`config.mk`:
```
export PLATFORM = ihp-sg13g2
export DESIGN_NAME = serial_addsub_ctrl
export DESIGN_NICKNAME = d
export VERILOG_FILES = /design/src/rtl/serial_addsub_ctrl.sv
export SDC_FILE = /design/constraint.sdc
export NUM_CORES = 1
export LEC_CHECK = 0
export BUFFER_PORTS_ARGS = -buffer_cell sg13g2_buf_2
export CAP_MARGIN = 5
export CORE_UTILIZATION = 55
export CTS_BUF_LIST = sg13g2_buf_2
export CTS_CLUSTER_SIZE = 8
export DETAILED_ROUTE_END_ITERATION = 8
export GPL_TIMING_DRIVEN = 0
export PLACE_DENSITY = 0.8
export SYNTH_ARGS = -nofsm -noshare
export SYNTH_HDL_FRONTEND = slang
export SYNTH_SLANG_ARGS = --single-unit
```
`constraint.sdc`:
```
create_clock -name clk -period 1.6 [get_ports clk]
set_clock_uncertainty 0.05 [all_clocks]
set_input_delay 0.32 -clock clk [delete_from_list [all_inputs] [get_ports clk]]
set_output_delay 0.32 -clock clk [all_outputs]
set_load 0.01 [all_outputs]
```
`src/rtl/serial_addsub_ctrl.sv`:
```
// Bit-serial add/subtract sequencer: one 1-bit adder/subtractor cell stepped LSB-first
// over WIDTH cycles, with a start/busy/done handshake and carry/overflow flags.

module serial_addsub_cell (
  input  logic a_i,
  input  logic b_i,
  input  logic op_i,
  input  logic cin_i,
  output logic sum_o,
  output logic cout_o
);
  logic b_eff;

  // Subtraction inverts B here; the +1 comes from the carry seeded with op.
  assign b_eff  = b_i ^ op_i;
  assign sum_o  = a_i ^ b_eff ^ cin_i;
  assign cout_o = (a_i & b_eff) | (cin_i & (a_i ^ b_eff));
endmodule

module serial_addsub_ctrl #(
  parameter int WIDTH = 8
) (
  input  logic             clk,
  input  logic             rst,
  input  logic             start,
  input  logic [WIDTH-1:0] a,
  input  logic [WIDTH-1:0] b,
  input  logic             op,
  output logic             busy,
  output logic             done,
  output logic [WIDTH-1:0] result,
  output logic             cout,
  output logic             ovf
);
  localparam int CNT_W = $clog2(WIDTH) + 1;

  typedef enum logic [1:0] {
    S_IDLE,
    S_RUN,
    S_DONE
  } state_e;

  state_e             state_q;
  logic [WIDTH-1:0]   a_q, b_q, result_q;
  logic [CNT_W-1:0]   cnt_q;
  logic               op_q, carry_q;
  logic               busy_q, done_q, cout_q, ovf_q;
  logic               sum_d, carry_d;

  serial_addsub_cell u_cell (
    .a_i   (a_q[0]),
    .b_i   (b_q[0]),
    .op_i  (op_q),
    .cin_i (carry_q),
    .sum_o (sum_d),
    .cout_o(carry_d)
  );

  // NOTE: all state uses non-blocking assignments in one clocked block, so every
  // register sees pre-edge values and the async reset clears everything at once.
  always_ff @(posedge clk or posedge rst) begin
    if (rst) begin
      state_q  <= S_IDLE;
      a_q      <= '0;
      b_q      <= '0;
      op_q     <= 1'b0;
      carry_q  <= 1'b0;
      cnt_q    <= '0;
      result_q <= '0;
      busy_q   <= 1'b0;
      done_q   <= 1'b0;
      cout_q   <= 1'b0;
      ovf_q    <= 1'b0;
    end else begin
      done_q <= 1'b0;
      case (state_q)
        S_IDLE: begin
          if (start) begin
            a_q     <= a;
            b_q     <= b;
            op_q    <= op;
            carry_q <= op;
            cnt_q   <= '0;
            busy_q  <= 1'b1;
            state_q <= S_RUN;
          end
        end
        S_RUN: begin
          result_q <= {sum_d, result_q[WIDTH-1:1]};
          a_q      <= a_q >> 1;
          b_q      <= b_q >> 1;
          carry_q  <= carry_d;
          cnt_q    <= cnt_q + 1'b1;
          if (cnt_q == CNT_W'(WIDTH - 1)) begin
            // Overflow is the carry into the MSB xor the carry out of it.
            cout_q  <= carry_d;
            ovf_q   <= carry_q ^ carry_d;
            done_q  <= 1'b1;
            state_q <= S_DONE;
          end
        end
        S_DONE: begin
          busy_q  <= 1'b0;
          state_q <= S_IDLE;
        end
        default: state_q <= S_IDLE;
      endcase
    end
  end

  assign busy   = busy_q;
  assign done   = done_q;
  assign result = result_q;
  assign cout   = cout_q;
  assign ovf    = ovf_q;
endmodule

```
Word-level counts from Yosys, hierarchy flattened
Cells that the tools add are included.
{"block": "totals", "reg_bits": 36, "inputBits": 20, "output_inout_bits": 12}
{"block": "op_classes", "add_sub_neg": 1, "eq_ne": 5, "muxes": 15, "bitwise": 7, "n_reduce_logical": 8}
{"operator": "$pmux 8 s2", "count": 2}
{"operator": "$mux 8", "count": 2}
{"operator": "$reduce_and 2->1", "count": 5}
{"operator": "$pmux 4 s2", "count": 1}
{"operator": "$add 4x1->4 const B", "count": 1}
{"operator": "$eq 4x3->1 const B", "count": 1}
{"operator": "$mux 1", "count": 4}
{"operator": "$mux 2", "count": 2}
{"operator": "$mux 4", "count": 1}
{"operator": "$ne 2x2->1 const B", "count": 2}
{"operator": "$pmux 1 s2", "count": 2}
{"operator": "$pmux 2 s2", "count": 1}
{"operator": "$reduce_bool 2->1", "count": 2}
{"operator": "$xor 1x1->1", "count": 4}
{"operator": "$and 1x1->1", "count": 2}
{"operator": "$eq 2x1->1 const B", "count": 1}
{"operator": "$eq 2x2->1 const B", "count": 1}
{"operator": "$logic_not 2->1", "count": 1}
{"operator": "$or 1x1->1", "count": 1}

Logic depth before layout (Yosys ltp)
Gate-level depths: netlist (run 1).
{"block": "depth", "word_depth": 5, "mapped_depth": 6, "ltp_nobuf": 3}

Cells and area by module
From an unflattened synthesis (run 1), not the netlist that was laid out.
{"block": "hier_totals", "hier_cells": 146, "hier_area_um2": 2935.1}
{"module": "serial_addsub_ctrl", "n_inst": 1, "cells_each": 140, "area_per_inst_um2": 2860.7, "seq_area_each_um2": 1763.6}
{"module": "serial_addsub_cell", "n_inst": 1, "cells_each": 6, "area_per_inst_um2": 74.4, "seq_area_each_um2": 0.0}

Worst setup path before layout (run 1)
Ideal clock, no wire load.
{"block": "synth_timing", "path_type": "input port to flip-flop", "start": "input start", "end": "register b_q[0]", "setup_time_ns": 0.122, "t_arrival_ns": 0.798, "t_required_ns": 1.428, "setup_slack_ns": 0.630, "cell_stages": 5, "n_path_buf": 2, "path_cell_list": "nor2_2 > or2_1 > buf_8 > buf_8 > mux2_1"}
{"block": "synth_between", "elab_chain_len": 2}
{"element": "start: declaration", "line_no": "25", "source": "input logic start,"}
{"element": "$ne 2x2->1 (no line)"}
{"element": "$reduce_and 2->1 (no line)"}
{"element": "end signal: assignment", "line_no": "91", "source": "b_q <= b_q >> 1;"}
{"element": "end: declaration", "line_no": "44", "source": "logic [WIDTH-1:0] a_q, b_q, result_q;"}
Every way passes these cells.
A chain may end at the register's enable or synchronous reset.

Final worst setup path (run 1)
{"block": "layout_timing", "start": "register state_q[0]", "end": "register b_q[2]"}
{"block": "layout_between", "elab_chain_len": 3, "word_cells_on_any_way": 6, "classes_between": "eq/ne (2); mux (1); reduce/logical (3)"}
{"element": "start: declaration", "line_no": "43", "source": "state_e state_q;"}
{"element": "start signal: assignment", "line_no": "63", "source": "state_q <= S_IDLE;"}
{"element": "start signal: assignment", "line_no": "85", "source": "state_q <= S_RUN;"}
{"element": "start signal: assignment", "line_no": "99", "source": "state_q <= S_DONE;"}
{"element": "$eq 2x1->1 / $logic_not 2->1 (equally long branches)", "line_no": "76", "source": "case (state_q)"}
{"element": "$reduce_bool 2->1 (no line) / $ne 2x2->1 (equally long branches)"}
{"element": "$reduce_and 2->1 (no line)"}
Parallel ways exist; a longest one is shown, timed or not.

==> results of run 1 <==
## where the power goes
group          switching (W)  internal, W
Combinational       0.000491     0.000880
Sequential          0.000187      0.00178
Clock               0.000202     0.000118
## worst max-delay path by stage
| stage | start | end | slack [ns] | cells after the start |
|---|---|---|---|---|
| finish | state_q[0] | b_q[2] | 0.20 | 7 |
| global route | state_q[0] | b_q[2] | 0.1 | 7 |
| CTS | state_q[0] | b_q[2] | 0.09 | 7 |
| detailed placement | start | b_q[5] | -0.03 | 8 |
| global placement | rst | a_q[5] | 0.13 | 2 |
| floorplan | rst | a_q[0] | 0.40 | 1 |
## layout by cell type, fill, tap and decap left out
master    instances
mux2_1           41
buf_2            41
dfrbpq_1         36
inv_1            12
buf_1            11
o21ai_1           7
nor2_1            4
nor2b_1           4
nand2_1           4
buf_8             4
xnor2_1           3
nor3_1            3
a21oi_1           2
or2_1             2
nand3_1           2
a22oi_1           2
a21o_1            2
nor2_2            1
nand2b_2          1
buf_16            1
nor3_2            1
nand2b_1          1
nor4_1            1
a221oi_1          1
nand3b_1          1
## stage by stage
step / cell area (µm²) / hold WS, ns
floorplan: 3117 / 0.2287
global placement: 3398 / 0.2330
detailed placement: 3478 / 0.2385
CTS: 3582 / 0.2203
global route: 3583 / 0.1963
finish: 3583 / 0.2260
## metal layers
layer / up-vias / GRT usage
Metal3: 22 / 0.09016
Metal5: - / 0
Metal4: 0 / 0
Metal2: 512 / 0.1627
Metal1: 599 / -
## cell families after synthesis
family                    synth area share
buffers and inverters              0.06112
xor gates and xnor gates           0.01397
muxes                               0.2387
AOI/OAI and AO/OA                  0.04596
and+or+nand+nor                    0.07451
DFF                                 0.5658
## what timing repair did
item | 4_1_cts | 5_1_grt
resized for setup | 0 | 1
endpoints found under the setup margin | 0 | 6
hold buffers | 0 | 0
setup buffers | 0 | 0
hold endpoints to repair | 0 | 0
## cell type report
type | instances | area, µm²
plain buffers | 6 | 147.0
clock buffers | 9 | 81.65
clock inverters | 4 | 21.77
fillers | 260 | 1794
inverters | 8 | 43.55
multi-input cells | 83 | 1163
flip-flops and latches | 36 | 1764
repair buffers | 42 | 362.9
## registers in the layout, summed over array words and instances (netlist names)
signal	flops
a_q	8
b_q	8
busy	1
carry_q	1
cnt_q	4
cout	1
done	1
op_q	1
ovf	1
result	8
state_q	2
==> impl_results.md, run 1 <==
- Status: completed
- Worst-path clk slew: 0.06 ns
- Pre-CTS setup slack: -0.03177 ns
- Detailed Route Iter0 Violations: 53
- WL Metal3: 2.186 mm
- Top cells by area, synth: dfrbpq_1 57%, mux2_1 24%, buf_8 3.0%
- Port Buffer Count: 31
- # setup viols final: 0
- Clk sinks: 36
- Dpl cells: 175
- Global Route Usage Sum: 0.06083
- Req. time, crit path: 1.68 ns
- Routed length on Metal4: 86 µm
- Max-fanout violation count: 0
- Die height: 110.3 µm
- Top cells by count, synth: 41 x mux2_1, 36 x dfrbpq_1, 8 x inv_1
- Max Freq: 714.0 MHz
- TNS Setup: 0 ns
- CP cell instances: nor2_2, or2_1, buf_8, buf_2, buf_8, buf_1, mux2_1
- Final Core Density: 0.6663
- Metal2 WL: 2.574 mm
- Critical path class: reg2reg
- Die ar.: 12160 µm²
- Relative max-transition margin: 0.9095
- WP data arrival: 1.48 ns
- Min-Delay Path Depth: 2
- Syn avg cell area: 23.44 µm²
- CP bufs+invs: 4
- RSZ-0062 raised after global routing: no
- Worst flop-to-flop path startpoint: state_q[0]
- Final wirelength: 4.847 mm
- Final hold violation count: 0
- Yosys top cell area share: 0.5658
- TritonRoute pass-1 iters: 4
- Netlist cell types: 24
- Die width: 110.3 µm
- Syn Nets: 153
- Peak supply drop: 6.412 mV
- Seq cells post-synth: 36
- Sequential share of the synthesized area: 0.5658
- Top layer used by detailed routing: Metal4
- Layout cell share with drive strength beyond 1: 0.2606
- Type of the most critical hold path: in2reg
- Startpoint Class: register
- Routability cong.: 0.4729
- CP Max Fanout: 8
- Worst path max stage delay: 0.26 ns
- Mapped Area: 3117 µm²
- Starting Density: 0.5796
- DPL Wire Length: 3.635 mm
- Core ar.: 5378 µm²
- Antenna Nets Post-Route: 0
- Hold path endpoint: op_q
- Post-route setup slack: 0.1994 ns
- Count leader, synth: mux2_1
- GRT overflow: 0
- First-pass GRT wire length: 7.977 mm
- Via density: 6.027
- Root buffer cell: buf_2
- CP most frequent cell: buf_8
- Clock Tree Buf Depth: 2
- LEAKAGE: 134.3 nW
- Reg2Reg Setup Slack: 0.20 ns
- Slowest-stage cell, CP: dfrbpq_1
- Worst-case reg-to-reg path depth: 7
- P&R area growth vs syn: 14.96%
- Reg2Reg Capture Point: b_q[2]
- # IOs: 32
- Final period util: 0.8754
- Crit end category: register
- Tmin final: 1.401 ns
- H-tree Lvls: 3
- Ys Warns: 1
- Max_cap viols: 0
- Inserted Diodes: 0
- Vias: 1133
- Vias in the first global route: 1269
- Largest area contributor in the netlist: dfrbpq_1
- TritonCTS buffer count: 9
- Nets: 206
- Clk Latency, worst-skew pair: 0.24 ns
- Pwr/cell area: 1022 nW/µm²
- WL per Instance: 25.78 µm
- Final routed DRC violation total: 0
- Mapped Cells: 133
- Total power draw: 0.003663 W
- Hold path start: op
- Most used flip-flop cell after synthesis: dfrbpq_1
- CTS tree: built
- Tap Count: 0
- Final std cells w/o fill: 188
- Fin. max-slew vios: 0
- Pin count of the biggest net entering global routing: 9
- Top cell family by delay on the critical path: buffers and inverters
- Rows: 19
- Initial antenna violation count: 0
- Worst-Margin Slew: 0.2269 ns
No activity file was read; power rests on OpenSTA's default activity.
==> run 2: changes to the inputs <==
--- a/config.mk
+++ b/config.mk
@@ -12,7 +12,8 @@
 export CTS_CLUSTER_SIZE = 8
 export DETAILED_ROUTE_END_ITERATION = 8
 export GPL_TIMING_DRIVEN = 0
-export PLACE_DENSITY = 0.8
+export PLACE_DENSITY = 0.81
 export SYNTH_ARGS = -nofsm -noshare
 export SYNTH_HDL_FRONTEND = slang
+export SYNTH_HIERARCHICAL = 1
 export SYNTH_SLANG_ARGS = --single-unit
==> run 2 against run 1 <==
  * Synthesized cell count increased by 9.8%
  * Fmax grew 7.0%
  * Largest cell class unchanged
  * Clock power about the same
  * Design area decreased by 4.3%
  * Sequential share of layout area is 2.2 points higher
==> impl_results.md, run 2 <==
- Status: completed
- Sw frac: 0.2564
- Sequential share of power: 0.599
- Inserted Diodes: 0
- GRT overflow: 0
- Via density: 6.351
- Port Buffer Count: 31
- DPL Wire Length: 4.145 mm
- Die width: 108.1 µm
- Routability cong.: 0.4891
- Worst-Margin Slew: 0.2529 ns
- Pwr/cell area: 920.1 nW/µm²
- Multi-input gate area: 1047 µm²
- Internal power: 0.002346 W
- Pin count of the biggest net entering global routing: 9
- Crit path launch: state_q[0]
- # IOs: 32
- WL per Instance: 26.03 µm
- Req. time, crit path: 1.67 ns
- Worst-case reg-to-reg path depth: 6
- Gate power share: 0.300
- Nets: 223
- Top cells by area, synth: dfrbpq_1 60%, o21ai_1 12%, mux2_1 7.4%
- Fillers: 231
- Largest area contributor in the netlist: dfrbpq_1
- Starting Density: 0.5953
- CTS resizes: 0
- Most used flip-flop cell after synthesis: dfrbpq_1
- Crit end category: register
- Final period util: 0.8182
- Psw: 0.0008091 W
- Clock power frac: 0.101
- Sequential share of the synthesized area: 0.6009
- Register Area: 1764 µm²
- Mapped Cells: 146
- Ys Warns: 4
- Layout cell share with drive strength beyond 1: 0.2439
- Total power draw: 0.003155 W
- Syn Nets: 166
- H-tree Lvls: 3
- RSZ-0062 raised after global routing: no
- Placed inst area: 3326 µm²
- Count leader, synth: o21ai_1
- Most frequent cells in the layout: 44 x buf_2, 38 x o21ai_1, 36 x dfrbpq_1
- Syn avg cell area: 20.11 µm²
- CP Max Fanout: 8
- Mapped Area: 2936 µm²
- Die ar.: 11680 µm²
- Most common cell after layout, fill and taps aside: buf_2
- Final routed DRC violation total: 0
- Max-fanout violation count: 0
- Final wirelength: 5.336 mm
- Clk Latency, worst-skew pair: 0.24 ns
- # setup viols final: 0
- Tap Count: 0
- Hold path start: op
- CTS tree: built
- Vias: 1302
- Fin. max-slew vios: 0
- Global Route Usage Sum: 0.06595
- Min-Delay Path Depth: 2
- Setup repair bufs after CTS: 0
- LEAKAGE: 114.8 nW
- Antenna Nets Post-Route: 0
- Root buffer cell: buf_2
- Seq cells post-synth: 36
- Top cells by count, synth: 38 x o21ai_1, 36 x dfrbpq_1, 16 x a22oi_1
- TritonCTS buffer count: 9
- Final instance area: 3429 µm²
- Clock Tree Buf Depth: 2
- Detailed Route Iter0 Violations: 84
- Hold Buf Count CTS: 0
- TNS Setup: 0 ns
- Pre-CTS setup slack: 0.3170 ns
- Relative max-transition margin: 0.8991
- Startpoint Class: register
- P&R area growth vs syn: 16.81%
- WP data arrival: 1.38 ns
- Rows: 18
- Final hold violation count: 0
- Die height: 108.1 µm
- Vias in the first global route: 1365
- Max_cap viols: 0
- First-pass GRT wire length: 8.503 mm
- Yosys top cell area share: 0.6009
- Initial antenna violation count: 0
- Worst flop-to-flop path startpoint: state_q[0]
- Netlist cell types: 26
- Worst-path clk slew: 0.06 ns
- Type of the most critical hold path: in2reg
- Tmin final: 1.309 ns
- Core ar.: 4932 µm²
- Post-route setup slack: 0.2908 ns
- Max Freq: 763.8 MHz
- Critical path class: reg2reg
- TritonRoute pass-1 iters: 4
- Clk sinks: 36
- Peak supply drop: 4.120 mV
-- run 2: final cells by class --
cell class              count  share of cell area
multi-input cells          95              0.3053
plain buffers              10             0.02804
repair buffers             46              0.1138
clock inverters             4            0.006349
clock buffers               9             0.02381
flip-flops and latches     36              0.5143
inverters                   5            0.008466
-- run 2: routing by layer --
layer	routed length, µm	GRT usage
Metal4	190	0.001215
Metal2	2800	0.1733
Metal5	0	0
Metal3	2345	0.09940
-- run 2: cells by family after synthesis --
family | after synthesis | synth area share
compound gates | 57 | 0.1871
flops | 36 | 0.6009
simple gates | 21 | 0.06862
buf+inv | 15 | 0.04265
mux | 13 | 0.08098
xor+xnor | 4 | 0.01978
-- run 2: critical path, cell delays in order (launching register included) --
cell,delay (ns)
dfrbpq_1,0.23
buf_8,0.09
buf_1,0.17
inv_2,0.14
nor2_2,0.09
buf_1,0.20
mux2_1,0.21
-- run 2: worst paths after layout --
kind,endpoint,slack (ns)
worst min-delay path,op_q,0.23
min in group asynchronous,done,0.47
worst max register to register,result[1],0.29
worst max-delay path,result[1],0.29
max in group asynchronous,op_q,0.72
worst min register to register,b_q[4],0.25
-- run 2: per-stage QoR --
| stage | std cells | utilization | hold WS [ns] |
|---|---|---|---|
| after floorplan | 146 | - | 0.2211 |
| after global placement | 177 | 0.6523 | 0.2313 |
| after global routing | 205 | 0.6954 | 0.1965 |
| after CTS | 205 | 0.6954 | 0.2156 |
| final | 205 | 0.6954 | 0.2278 |
| after detailed placement | 192 | 0.6744 | 0.2344 |
-- run 2: power by group through the flow --
stage                     clock network [W]  registers [W]  logic [W]
after floorplan                           0        0.00190   0.000646
after global placement                    0        0.00190   0.000870
after detailed placement                  0        0.00191   0.000947
after global routing               0.000363        0.00192    0.00104
final                              0.000319        0.00189   0.000947
after CTS                          0.000326        0.00189   0.000952
